$ cat config.mk
export PLATFORM = asap7
export DESIGN_NAME = prefetch_queue
export DESIGN_NICKNAME = d
export VERILOG_FILES = /design/src/rtl/prefetch_queue_pkg.sv /design/src/rtl/prefetch_queue_fetch_fifo.sv /design/src/rtl/prefetch_queue.sv
export SDC_FILE = /design/constraint.sdc
export NUM_CORES = 1
export LEC_CHECK = 0
export BUFFER_PORTS_ARGS = -buffer_cell BUFx4_ASAP7_75t_R
export CAP_MARGIN = 20
export CORE_MARGIN = 1
export CORE_UTILIZATION = 50
export CORNER = TC
export DETAILED_ROUTE_END_ITERATION = 10
export PLACE_DENSITY = 0.71
export SYNTH_ARGS = -nofsm -noshare
export SYNTH_HDL_FRONTEND = slang
export SYNTH_SLANG_ARGS = --single-unit
$ cat constraint.sdc
# times in ps, capacitances in fF
create_clock -name clk -period 470 [get_ports clk]
set_clock_uncertainty 10 [all_clocks]
set_input_delay 94 -clock clk [delete_from_list [all_inputs] [get_ports clk]]
set_output_delay 94 -clock clk [all_outputs]
set_load 1 [all_outputs]
$ cat src/rtl/prefetch_queue_pkg.sv
// Shared constants and helpers for the instruction prefetch queue.
// Widths are derived from the top-level parameters through these helpers.
package prefetch_queue_pkg;

  localparam int unsigned DEF_XLEN  = 16;
  localparam int unsigned DEF_DEPTH = 4;

  // Pointer width for a power-of-two queue; never less than one bit.
  function automatic int unsigned ptr_bits(input int unsigned depth);
    return (depth > 1) ? $clog2(depth) : 1;
  endfunction

endpackage

$ cat src/rtl/prefetch_queue_fetch_fifo.sv
// Synchronous power-of-two FIFO holding fetched {instr, pc} entries.
// A clear takes priority over push and pop in the same cycle.
module fetch_fifo
  import prefetch_queue_pkg::*;
#(
  parameter int unsigned WIDTH = 32,
  parameter int unsigned DEPTH = DEF_DEPTH,
  localparam int unsigned PW = ptr_bits(DEPTH),
  localparam int unsigned CW = PW + 1
) (
  input  logic             clk,
  input  logic             rst_n,
  input  logic             clear,
  input  logic             push,
  input  logic             pop,
  input  logic [WIDTH-1:0] din,
  output logic [WIDTH-1:0] dout,
  output logic [CW-1:0]    count
);

  logic [WIDTH-1:0] storage [DEPTH];
  logic [PW-1:0]    rd_ptr;
  logic [PW-1:0]    wr_ptr;

  // NOTE: storage is reset so the head reads as zero out of reset; at this
  // depth that costs little, and it keeps out_instr/out_pc free of X.
  // NOTE: all sequential state uses non-blocking assignments so every
  // register samples pre-edge values and simulation matches hardware.
  always_ff @(posedge clk or negedge rst_n) begin
    if (!rst_n) begin
      rd_ptr <= '0;
      wr_ptr <= '0;
      count  <= '0;
      for (int i = 0; i < int'(DEPTH); i++) storage[i] <= '0;
    end else if (clear) begin
      rd_ptr <= '0;
      wr_ptr <= '0;
      count  <= '0;
    end else begin
      if (push) begin
        storage[wr_ptr] <= din;
        wr_ptr          <= wr_ptr + 1'b1;
      end
      if (pop) rd_ptr <= rd_ptr + 1'b1;
      case ({push, pop})
        2'b10:   count <= count + 1'b1;
        2'b01:   count <= count - 1'b1;
        default: count <= count;
      endcase
    end
  end

  assign dout = storage[rd_ptr];

endmodule

$ cat src/rtl/prefetch_queue.sv
// Instruction-fetch front end: issues reads to one-cycle-latency memory,
// queues {instr, pc} pairs and hands them to decode over valid/ready.
module prefetch_queue
  import prefetch_queue_pkg::*;
#(
  parameter int unsigned     XLEN     = DEF_XLEN,
  parameter int unsigned     DEPTH    = DEF_DEPTH,
  parameter logic [XLEN-1:0] RESET_PC = '0,
  localparam int unsigned    LW       = ptr_bits(DEPTH) + 1
) (
  input  logic            clk,
  input  logic            rst_n,
  output logic            mem_ren,
  output logic [XLEN-1:0] mem_addr,
  input  logic [XLEN-1:0] mem_data,
  input  logic            redirect,
  input  logic [XLEN-1:0] redirect_pc,
  input  logic            halt,
  output logic            out_valid,
  output logic [XLEN-1:0] out_instr,
  output logic [XLEN-1:0] out_pc,
  input  logic            out_ready,
  output logic [LW-1:0]   level
);

  logic [XLEN-1:0]   fetch_pc;
  logic              inflight;
  logic [XLEN-1:0]   inflight_pc;
  logic [LW-1:0]     count;
  logic [2*XLEN-1:0] head;
  logic              pop;
  logic              push;
  logic              issue;
  logic [LW:0]       credit_used;

  assign out_valid = (count != '0);
  assign pop       = out_valid & out_ready & ~redirect;
  assign push      = inflight & ~redirect;

  // Credit counts queued entries plus the outstanding read, less this
  // cycle's pop, so a response always finds a free slot when it lands.
  // NOTE: every signal written here gets a default first, so no path can
  // leave it unassigned and infer a latch.
  always_comb begin
    credit_used = {1'b0, count} + (LW+1)'(inflight) - (LW+1)'(pop);
    issue       = 1'b0;
    if (rst_n && !halt && !redirect && (credit_used < (LW+1)'(DEPTH)))
      issue = 1'b1;
  end

  assign mem_ren  = issue;
  assign mem_addr = fetch_pc;

  always_ff @(posedge clk or negedge rst_n) begin
    if (!rst_n) begin
      fetch_pc    <= RESET_PC;
      inflight    <= 1'b0;
      inflight_pc <= '0;
    end else if (redirect) begin
      fetch_pc <= redirect_pc;
      inflight <= 1'b0;
    end else begin
      inflight <= issue;
      if (issue) begin
        fetch_pc    <= fetch_pc + 1'b1;
        inflight_pc <= fetch_pc;
      end
    end
  end

  fetch_fifo #(
    .WIDTH (2*XLEN),
    .DEPTH (DEPTH)
  ) u_fifo (
    .clk   (clk),
    .rst_n (rst_n),
    .clear (redirect),
    .push  (push),
    .pop   (pop),
    .din   ({mem_data, inflight_pc}),
    .dout  (head),
    .count (count)
  );

  assign out_instr = head[2*XLEN-1:XLEN];
  assign out_pc    = head[XLEN-1:0];
  assign level     = count;

endmodule

Word-level counts from Yosys, hierarchy flattened:

Index checks and enable logic that the tools add are counted.
W data, S select, Z words.

* bits in registers: 168
* bits in latches: 0
* memory bits (writable): 0
* bits in read-only memories: 0
* input bits: 37
* output and inout port bits: 53
* memories: 0

* add/sub/neg operators: 7
* $mul: 0
* div/mod/pow operators: 0
* magnitude comparators: 4
* eq/ne operators: 2
* shifts and indexed selects: 0
* muxes and demuxes: 16
* bitwise gates (word level): 6
* reductions and logical operators: 13

Operators by type and width (number)
* $bwmux W128: 1
* $mux W32: 3
* $bmux W32 S2: 1
* $demux W32 S2: 1
* $mux W16: 2
* $add A16 B1 Y16 const B: 1
* $mux W2: 4
* $ge A3 B3 Y1 const B: 2
* $not A2 Y3: 2
* $pmux W3 S2: 1
* $reduce_bool A2 Y1: 3
* $reduce_bool A3 Y1: 2
* $add A2 B1 Y2 const B: 2
* $add A3 B1 Y4: 1
* $logic_and A1 B1 Y1: 4
* $lt A4 B3 Y1 const B: 1
* $reduce_and A2 Y1: 2
* $sub A4 B1 Y4: 1
* $add A3 B1 Y3 const B: 1
* $and A1 B1 Y1: 3
* $lt A3 B1 Y1 const B: 1
* $mux W3: 1
* $sub A3 B1 Y3 const B: 1
* $eq A2 B1 Y1 const B: 1
* other kinds (4): 6

Longest topological paths before layout:

Gate-level depths: netlist of the first run.

* depth in word-level cells: 9
* gate-level depth with buffers: 7
* gate-level depth less buffers: 6

Modules after synthesis:

A second synthesis of the first run with hierarchy kept.

* cells, all modules: 910
* area, all modules: 129.791 um^2

Modules (own cells, without submodules)
* fetch_fifo: times used 1, cells each 703, area each 100.631 um^2, sequential area each 51.176 um^2
* prefetch_queue: times used 1, cells each 207, area each 29.160 um^2, sequential area each 12.510 um^2

Worst setup path after synthesis of the first run:

Ideal clock, no wire load.

* kind: input -> output
* from: input out_ready
* to: output mem_ren
* data arrival time: 248.2 ps
* data required time: 366.0 ps
* path slack: 117.8 ps
* cell stages on the path: 5
* cell sequence: BUFx2 > AO21x1 > AO22x1 > NAND2x2 > INVx2

* word-level cells in the longest chain between the ends: 6

RTL lines
* start, declared: RTL line prefetch_queue.sv:22 `input logic out_ready,`
* $and A1 B1 Y1 (2 in series): RTL line prefetch_queue.sv:37 `assign pop = out_valid & out_ready & ~redirect;`
* $sub A4 B1 Y4: RTL line prefetch_queue.sv:45 `credit_used = {1'b0, count} + (LW+1)'(inflight) - (LW+1)'(pop);`
* $lt A4 B3 Y1: RTL line prefetch_queue.sv:47 `if (rst_n && !halt && !redirect && (credit_used < (LW+1)'(DEPTH)))`
* $logic_and A1 B1 Y1: RTL line prefetch_queue.sv:47
* $mux W1: RTL line prefetch_queue.sv:47
* end, declared: RTL line prefetch_queue.sv:13 `output logic mem_ren,`

No other way between the ends.

Worst setup path in the final report of the first run:

* from: register u_fifo.rd_ptr[0]
* to: output out_pc[14]

* word-level cells in the longest chain between the ends: 4

RTL lines
* start, declared: RTL line prefetch_queue_fetch_fifo.sv:22 `logic [PW-1:0] rd_ptr;`
* start signal, assigned: RTL line prefetch_queue_fetch_fifo.sv:44 `if (pop) rd_ptr <= rd_ptr + 1'b1;`
* $not A2 Y3 (not written as such): RTL line prefetch_queue_fetch_fifo.sv:53 `assign dout = storage[rd_ptr];`
* $bmux W32 S2: RTL line prefetch_queue_fetch_fifo.sv:53
* $mux W32 (not written as such) (2 in series): RTL line prefetch_queue_fetch_fifo.sv:53
* end, declared: RTL line prefetch_queue.sv:21 `output logic [XLEN-1:0] out_pc,`

No other way between the ends. The select of a mux whose other input is x is not followed.

==> results of run 1 <==
[critical path, delay by kind of cell, from the launching register on]
family,cells,cell delay (ps)
AOI/OAI and AO/OA,2,117
buffers and inverters,2,72
DFF,1,63
[cell type report]
cell class | count | area, um2 | area share (%)
repair buffers | 111 | 11.4 | 7.49
flip-flops and latches | 168 | 63.7 | 42.0
inverters | 78 | 3.43 | 2.26
well taps | 118 | 3.44 | 2.27
clock buffers | 21 | 4.02 | 2.65
clock inverters | 11 | 1.47 | 0.970
tie cells | 168 | 7.35 | 4.84
multi-input cells | 576 | 57.0 | 37.6
[final timing paths]
path	startpoint	endpoint	slack, ps	depth (start not counted)
max	u_fifo.rd_ptr[0]	out_pc[14]	-82	4
min	rst_n	u_fifo.storage[23]	20	2
max reg2reg	mem_addr[0]	mem_addr[15]	108	5
min reg2reg	u_fifo.storage[64]	u_fifo.storage[64]	46	1
max in group asynchronous	rst_n	u_fifo.storage[71]	294	3
min in group clk	mem_data[3]	u_fifo.storage[19]	28	2
[through the flow]
step / utilization, % / hold WS [ps] / total power [mW]
6_report: 59.4 / 20.2 / 1.03
5_1_grt: 59.4 / 13.1 / 1.06
4_1_cts: 59.4 / 4.25 / 1.03
3_5_place_dp: 57.2 / 46.7 / 0.678
3_3_place_gp: 57.2 / 46.2 / 0.676
2_1_floorplan: - / 44.6 / 0.595
[kinds of logic after synthesis]
kind of cell              Yosys count  synth area share [%]
and+or+nand+nor                   291                  20.1
AOI/OAI and AO/OA                 282                  23.6
buffers and inverters             145                  6.55
DFF                               168                  49.3
xor gates and xnor gates            3                 0.384
other                               1                0.0339
[power by group]
group          internal, mW  switching (mW)
combinational         0.118          0.0939
sequential            0.408          0.0496
clock                 0.188           0.171
total                 0.714           0.314
[sequential cells by signal (all words and copies together) (netlist names)]
register and count:
u_fifo.storage 128, u_fifo.count 3, inflight_pc 16, mem_addr 16, u_fifo.wr_ptr 2, inflight 1, u_fifo.rd_ptr 2
[layout by cell type, fill, tap and decap left out, drive strengths merged]
cell type  Yosys  final
AND2          90     90
AND3          26     26
AND4           5      5
AND5           2      2
AO21         116    116
AO211          1      1
AO22           1      1
AO221         11     11
AO31           1      1
AOI21         65     65
AOI22          1      1
AOI221         1      1
BUF           67    132
CKINVDC        0      2
DFFASRHQN    168    168
INV           78     87
NAND2         55     55
NAND3          1      1
NOR2          61     61
OA21          20     20
OA211         39     39
OA221          1      1
OA31           5      5
OAI21         20     20
OR2           23     23
OR3           16     16
OR4           11     11
OR5            1      1
TIEHI          1    168
XNOR2          2      2
XOR2           1      1
[metal layers]
| metal | part of all wire [%] | wire [um] | global-route usage [%] |
|---|---|---|---|
| M6 | 0 | 0 | 0 |
| M2 | 39 | 995 | 23.7 |
| M7 | 0 | 0 | 0 |
| M4 | 9.4 | 241 | 2.61 |
| M5 | 2.0 | 52 | 2.08 |
| M3 | 50 | 1270 | 19.5 |
[what timing repair did]
item,4_1_cts,5_1_grt
resized for setup,0,1
hold endpoints to repair,0,2
endpoints found under the setup margin,0,29
hold buffers,0,1
==> results.md, run 1 <==
- Longest Clk Path Bufs: 2
- Postcts setup bufs: 0
- Distinct cell type count after synthesis: 37
- Placed insts: 1218
- DR vias: 8866
- Fin crit period: 552 ps
- Layout area overhead: 17.5%
- Cell with the most instances after synthesis: DFFASRHQNx1
- Design area: 152 um2
- Vias in the first global route: 8098
- Final #Nets: 1157
- Yosys top cell by area: DFFASRHQNx1
- Die W: 18.1 um
- Drt pass-1 iters: 4
- Sink Count: 168
- Crit-path slowest cell: OA211x2
- Final Max Slew Viols: 49
- Fillers: 1363
- Leak: 121 nW
- Std cell rows: 59
- Fraction of registers with async set/reset: 100%
- Mean area per synthesized cell: 0.145 um2
- Max-cap check violation count: 0
- Seq/Total Area, Yosys: 49.3%
- Hold WC Path Type: primary input to async pin
- Setup Slack @ Placement: 75.2 ps
- Synth Cell Area: 129 um2
- HPWL Detailed: 1670 um
- IO Count: 90
- Largest net degree at the start of global routing: 114
- Critical path capture point type: output pin
- Core Area: 255 um2
- Worst path max stage delay: 92 ps
- Top-area cell type share of the netlist area: 49.3%
- Initial Utilization: 50.6%
- Final setup viols: 22
- Ys flop type: DFFASRHQNx1
- DR iter-0 viols: 207
- CP Data Required Time: 366 ps
- Fin. Hold Viols: 0
- Final period util: 117%
- Max Freq: 1810 MHz
- Num CTS Buffers: 17
- Synth Register Bits: 168
- Worst rel slew slack: -14.2%
- Mapped Cells: 890
- Crit Path Category: flip-flop to output pin
- Startpoint Class: flip-flop
- Max H-tree Level: 4
- Max VDD drop: 2.96 mV
- PortBufs: 89
- Post-DR vias/cell: 7.09
- Die Span Y: 18.1 um
- Fraction of layout cells with a size suffix above 1: 29.0%
- GPL Wtd Cong: 0.533
- Clock Latency Late Sink: 86 ps
- Yosys warnings: 1
- Worst Tran Pin Value: 365 ps
- Slack of the critical path: -81.7 ps
- Setup TNS: -1369 ps
- GR Overflow Total: 0
- Critical path arrival: 448 ps
- Total power divided by cell area: 6780 nW/um2
- Diode count: 0
- CTS tree: done
- Status: complete, but fails checks
- Wire length per cell: 2.04 um
- Worst-path maximum fanout: 113
- Root Buffer: BUFx4
- Drt drc: 0
- Dpl cell area: 146 um2
- First-pass GRT wire length: 4120 um
- Post-detailed-route count of antenna-violating nets: 0
- Largest cells by area after synthesis: DFFASRHQNx1 49%, AO21x1 7.9%, AND2x2 6.1%, AOI21x1 5.9%, NOR2x1 4.1%
- Final cell count without fillers: 1251
- Failing checks: max-slew violations, negative setup slack
- RSZ-0062 raised after global routing: no
- Die area: 327 um2
- Gr usage total: 9.74%
- Crit-path cells: BUFx8 -> OA211x2 -> AO21x1 -> BUFx4
- Post-Route WL: 2560 um
- Commonest cells in the netlist: 168 x DFFASRHQNx1, 116 x AO21x1, 90 x AND2x2
- Clk pin slew, worst setup/hold paths: 17 ps
Power figures use the tool's default switching activity.
==> run 2: changes to the inputs <==
Settings changed: CORE_UTILIZATION 50 to 46, PLACE_DENSITY 0.71 to 0.66.
Clock period 470 ps to 700 ps, I/O delays scaled along.
==> run 2 against run 1 <==
Against the previous run: the run now ends clean; clock power shrank 34%; die area increased by 7.7%; via count down 1.6%; sequential share of layout area is 0.38 points higher; critical path depth is 3 higher; register-to-register slack better by 180 ps; worst setup slack better by 220 ps; critical path type is now primary input to output pin; wire length increased by 0.67%; critical endpoint is now mem_ren.
==> results.md, run 2 (synthesis gave the netlist of run 1 again) <==
- Final period util: 79.8%
- Postcts setup bufs: 0 (unchanged)
- PortBufs: 89 (unchanged)
- Worst Tran Pin Value: 254 ps (-111 ps)
- Crit-path slowest cell: INVx1
- RSZ-0062 raised after global routing: no
- Crit-path cells: BUFx4 -> INVx1 -> AO21x1 -> AO22x1 -> NAND2x2 -> INVx2 -> BUFx4
- Largest net degree at the start of global routing: 114 (unchanged)
- Max Freq: 1790 MHz
- Gr usage total: 9.22% (-0.51 points)
- Endpoint, Worst Hold: u_fifo.storage[65]
- Max VDD drop: 1.92 mV (-35%)
- Hold path cells: 1
- Post-CTS sizing: 0 (unchanged)
- Post-Route WL: 2570 um (+0.67%)
- Final Max Slew Viols: 0 (-100%)
- DR vias: 8720 (-1.6%)
- Wire length per cell: 2.07 um (+1.4%)
- Longest Clk Path Bufs: 2 (unchanged)
- FF-to-FF End: u_fifo.storage[1]
- Worst r2r path cells: 5 (unchanged)
- Post-detailed-route count of antenna-violating nets: 0 (unchanged)
- Clock Latency Late Sink: 86 ps (about the same)
- Psw: 0.205 mW (-35%)
- Num CTS Buffers: 17 (unchanged)
- CP dominant cell by count: BUFx4
- Critical path arrival: 408 ps (-39 ps)
- WP buf/inv: 4 (+2)
- Worst rel slew slack: 20.5% (+35 points)
- Final hold slack: 45.4 ps (+25.2 ps)
- DR iter-0 viols: 307 (+48%)
- Diode count: 0 (unchanged)
- Status: finished clean
- Crit Path Category: primary input to output pin
- First-pass GRT wire length: 4130 um (+0.17%)
- Most frequent cells in the layout: 168 x DFFASRHQNx1, 168 x TIEHIx1, 116 x AO21x1, 90 x AND2x2, 90 x BUFx4
- Drt pass-1 iters: 4 (unchanged)
- Power share of the clock group: 34.5% (-0.4 points)
- Final cell count without fillers: 1242 (-0.72%)
- Hold WC Path Type: flip-flop to flip-flop
- CP Data Required Time: 550 ps (+184 ps)
- CTS tree: done
- Critical path capture point type: output pin
- Final setup viols: 0 (-100%)
- Die Span Y: 18.8 um (+3.8%)
- Fraction of layout cells with a size suffix above 1: 28.2% (-0.82 points)
- Dpl cell area: 145 um2 (-0.60%)
- Hold buffers post-CTS: 0 (unchanged)
- Total power divided by cell area: 4540 nW/um2 (-33%)
- Clk pin slew, worst setup/hold paths: 18 ps (about the same)
- Seq pwr share: 44.9% (+0.4 points)
- Sink Count: 168 (unchanged)
- Cell internal pwr: 0.479 mW (-33%)
- Final #Nets: 1146 (-0.95%)
- Hold Crit Start: u_fifo.storage[65]
- Post-DR vias/cell: 7.02 (-0.93%)
- Sw Share: 30.0% (-0.62 points)
- HPWL Detailed: 1600 um (-3.7%)
- Die area: 352 um2 (+7.7%)
- Fin. Hold Viols: 0 (unchanged)
- Drt drc: 0 (unchanged)
- Comb pwr share: 20.5% (about the same)
- Setup TNS: 0 ps (+1369 ps)
- Std cell rows: 61 (+3.4%)
- RR Startpoint: inflight
- Die W: 18.8 um (+3.8%)
- Startpoint Class: primary input
- Worst path max stage delay: 72 ps (-20 ps)
- CP top delay family: buffers and inverters
- Layout area overhead: 16.4%
- Reg with most FFs: u_fifo.storage
- Core Area: 275 um2 (+7.6%)
- Vias in the first global route: 8014 (-1.0%)
- Max reg flops: 128 (unchanged)
- Placed insts: 1212 (-0.49%)
- Root Buffer: BUFx4
- Fin crit period: 558 ps
- Worst-path maximum fanout: 30 (-73%)
- Total power: 0.683 mW (-34%)
- Design area: 150 um2 (-0.90%)
- Leak: 119 nW (-2.0%)
- Initial Utilization: 47.0% (-3.6 points)
- Internal reg-to-reg setup slack: 288 ps (+180 ps)
- Max-cap check violation count: 0 (unchanged)
- GR Overflow Total: 0 (unchanged)
- IO Count: 90 (unchanged)
- GPL Wtd Cong: 0.549 (+3.0%)
- Max H-tree Level: 4 (unchanged)
run 2: routing by layer:
metal  vias to the layer above  part of all wire, %  global-route usage [%]  routed length, um
M7                           -                    0                       0                  0
M6                           0                    0                       0                  0
M5                           0                  2.4                    2.21                 61
M4                          70                  8.3                    2.27                213
M3                         449                   49                    18.3               1260
M2                        4959                   40                    22.6               1040
M1                        3242                    -                       -                  -
run 2: metrics by stage:
| step | util (%) | worst slack [ps] |
|---|---|---|
| after CTS | 54.7 | 142 |
| after global placement | 52.9 | 142 |
| after detailed placement | 52.9 | 142 |
| final | 54.7 | 142 |
| after global routing | 54.7 | 127 |
| after floorplan | - | 256 |
run 2: worst max-delay path by stage:
stage	from	endpoint	slack, ps	cells past startpoint
floorplan	out_ready	mem_ren	256	5
global placement	redirect	mem_ren	142	7
detailed placement	redirect	mem_ren	142	7
CTS	redirect	mem_ren	142	7
global route	redirect	mem_ren	127	7
finish	redirect	mem_ren	142	7
run 2: power groups by stage:
stage / clock network, mW / registers (mW) / logic [mW]
floorplan: 0 / 0.307 / 0.0927
global placement: 0 / 0.313 / 0.141
detailed placement: 0 / 0.313 / 0.141
CTS: 0.239 / 0.307 / 0.142
global route: 0.247 / 0.309 / 0.149
finish: 0.236 / 0.307 / 0.140
run 2: area by class of cell:
| type | instances | area, um2 |
|---|---|---|
| fillers | 1500 | 124 |
| flip-flops and latches | 168 | 63.7 |
| multi-input cells | 576 | 57.0 |
| repair buffers | 100 | 10.3 |
| tie cells | 168 | 7.35 |
| clock buffers | 21 | 4.10 |
| well taps | 122 | 3.56 |
| inverters | 78 | 3.43 |
| clock inverters | 9 | 1.01 |
==> run 3: changes to the inputs <==
Clock period 700 ps to 520 ps, I/O delays scaled along.
==> run 3 against run 2 <==
Against the previous run: design area up 0.51%; largest power group unchanged; first-iteration DRC count shrank 17%; hold slack worse by 37 ps; core utilization rose by 0.28 points; die area is the same; sequential cell count did not move.
==> results.md, run 3 (synthesis gave the netlist of run 1 again) <==
- Status: finished clean
- GR Overflow Total: 0 (unchanged)
- Worst Tran Pin Value: 193 ps (-60.8 ps)
- Critical path arrival: 357 ps (-51 ps)
- Final #Nets: 1156 (+0.87%)
- Internal reg-to-reg setup slack: 149 ps (-139 ps)
- CP dominant cell by count: AO21x1
- Final Max Slew Viols: 0 (unchanged)
- DR iter-0 viols: 255 (-17%)
- Postcts setup bufs: 0 (unchanged)
- Setup TNS: 0 ps (unchanged)
- Core Area: 275 um2 (unchanged)
- Dpl cell area: 146 um2 (+0.52%)
- Crit path from: u_fifo.rd_ptr[0]
- Fin crit period: 471 ps
- DR WL M3: 1270 um (+0.56%)
- Clk pin slew, worst setup/hold paths: 16 ps (-2 ps)
- Largest net degree at the start of global routing: 114 (unchanged)
- Crit-path cells: BUFx6f -> NOR2x1 -> AO21x1 -> AO21x1 -> BUFx4
- Die area: 352 um2 (unchanged)
- Crit-path slowest cell: BUFx6f
- Drt pass-1 iters: 4 (unchanged)
- Die W: 18.8 um (unchanged)
- Fillers: 1532 (+2.1%)
- Post-DR vias/cell: 6.92 (-1.4%)
- Worst rel slew slack: 39.6% (+19 points)
- Wire length per cell: 2.05 um (-0.84%)
- Leak: 120 nW (+1.4%)
- Post-detailed-route count of antenna-violating nets: 0 (unchanged)
- Max VDD drop: 3.37 mV (+76%)
- CTS tree: done
- Total power: 0.928 mW (+36%)
- Max-cap check violation count: 0 (unchanged)
- Clock Latency Late Sink: 87 ps (about the same)
- GPL Wtd Cong: 0.544 (-0.91%)
- FF-to-FF End: mem_addr[15]
- Vias in the first global route: 8117 (+1.3%)
- RR Startpoint: mem_addr[0]
- Critical path capture point type: output pin
- Wl on M2: 1030 um (-0.39%)
- Worst-path maximum fanout: 113 (+280%)
- Reg with most FFs: u_fifo.storage
- Final period util: 90.5%
- Post-Route WL: 2580 um (+0.12%)
- PortBufs: 89 (unchanged)
- Total power divided by cell area: 6140 nW/um2 (+35%)
- Hold WC Path Type: primary input to async pin
- Sink Count: 168 (unchanged)
- Max H-tree Level: 4 (unchanged)
- Max Freq: 2120 MHz
- Design area: 151 um2 (+0.51%)
- Root Buffer: BUFx4
- Layout area overhead: 17.0%
- Fin. Hold Viols: 0 (unchanged)
- Top sig layer: M5
- RSZ-0062 raised after global routing: no
- Startpoint Class: flip-flop
- Num CTS Buffers: 17 (unchanged)
- Post-CTS sizing: 0 (unchanged)
- Worst r2r path cells: 5 (unchanged)
- Std cell rows: 61 (unchanged)
- HPWL Detailed: 1680 um (+4.8%)
- Crit Path Category: flip-flop to output pin
- Initial Utilization: 47.0% (unchanged)
- First-pass GRT wire length: 4140 um (+0.39%)
- Drt drc: 0 (unchanged)
- Die Span Y: 18.8 um (unchanged)
- CP Data Required Time: 406 ps (-144 ps)
- Worst path max stage delay: 77 ps (+6 ps)
- Max reg flops: 128 (unchanged)
- Most frequent cells in the layout: 168 x DFFASRHQNx1, 168 x TIEHIx1, 116 x AO21x1, 90 x AND2x2, 90 x BUFx4
- IO Count: 90 (unchanged)
- Final setup viols: 0 (unchanged)
- DR WL M4: 219 um (+2.8%)
- DR vias: 8681 (-0.45%)
- Fraction of layout cells with a size suffix above 1: 29.0% (+0.76 points)
- Longest Clk Path Bufs: 2 (unchanged)
- Hold buffers post-CTS: 0 (unchanged)
- Diode count: 0 (unchanged)
- Gr usage total: 9.20% (-0.024 points)
## run 3: worst max-delay path: cells and delay by family, from the launching register on
family | cells | cell delay, ps
AND/OR/NAND/NOR | 1 | 34
buffers and inverters | 2 | 103
flip-flops | 1 | 63
AO/OA/AOI/OAI | 2 | 49
## run 3: cell type report
cell class              instances  area, um2  share of cell area, %
flip-flops and latches        168       63.7                   42.1
tie cells                     168       7.35                   4.86
repair buffers                110       11.0                   7.30
multi-input cells             576       57.0                   37.7
clock buffers                  23       4.34                   2.87
inverters                      78       3.43                   2.27
clock inverters                 9      0.773                  0.511
well taps                     122       3.56                   2.35
## run 3: how the worst max path moves through the flow
stage	endpoint	slack, ps	cells after the start
6_report	out_instr[9]	49	5
5_1_grt	out_pc[6]	34	5
4_1_cts	out_pc[6]	47	5
3_5_place_dp	mem_ren	82	7
3_3_place_gp	mem_ren	82	7
2_1_floorplan	mem_ren	148	5
## run 3: metrics by stage
stage | hold WS (ps) | worst slack (ps) | utilization [%] | cells
2_1_floorplan | 44.6 | 148 | - | 1057
3_3_place_gp | 46.1 | 82.1 | 53.1 | 1222
3_5_place_dp | 46.8 | 82.0 | 53.1 | 1222
4_1_cts | 5.66 | 46.6 | 55.0 | 1254
5_1_grt | 1.28 | 34.2 | 55.0 | 1254
6_report | 8.22 | 49.1 | 55.0 | 1254
## run 3: per-layer routing
metal  vias to the layer above  GRT usage (%)
M1                        3264              -
M7                           -              0
M6                           0              0
M4                          60           2.61
M5                           0           1.84
M2                        4936           22.7
M3                         421           18.1
## run 3: where the power goes
group	switching (mW)	internal, mW
combinational	0.0847	0.106
clock	0.147	0.178
sequential	0.0441	0.369
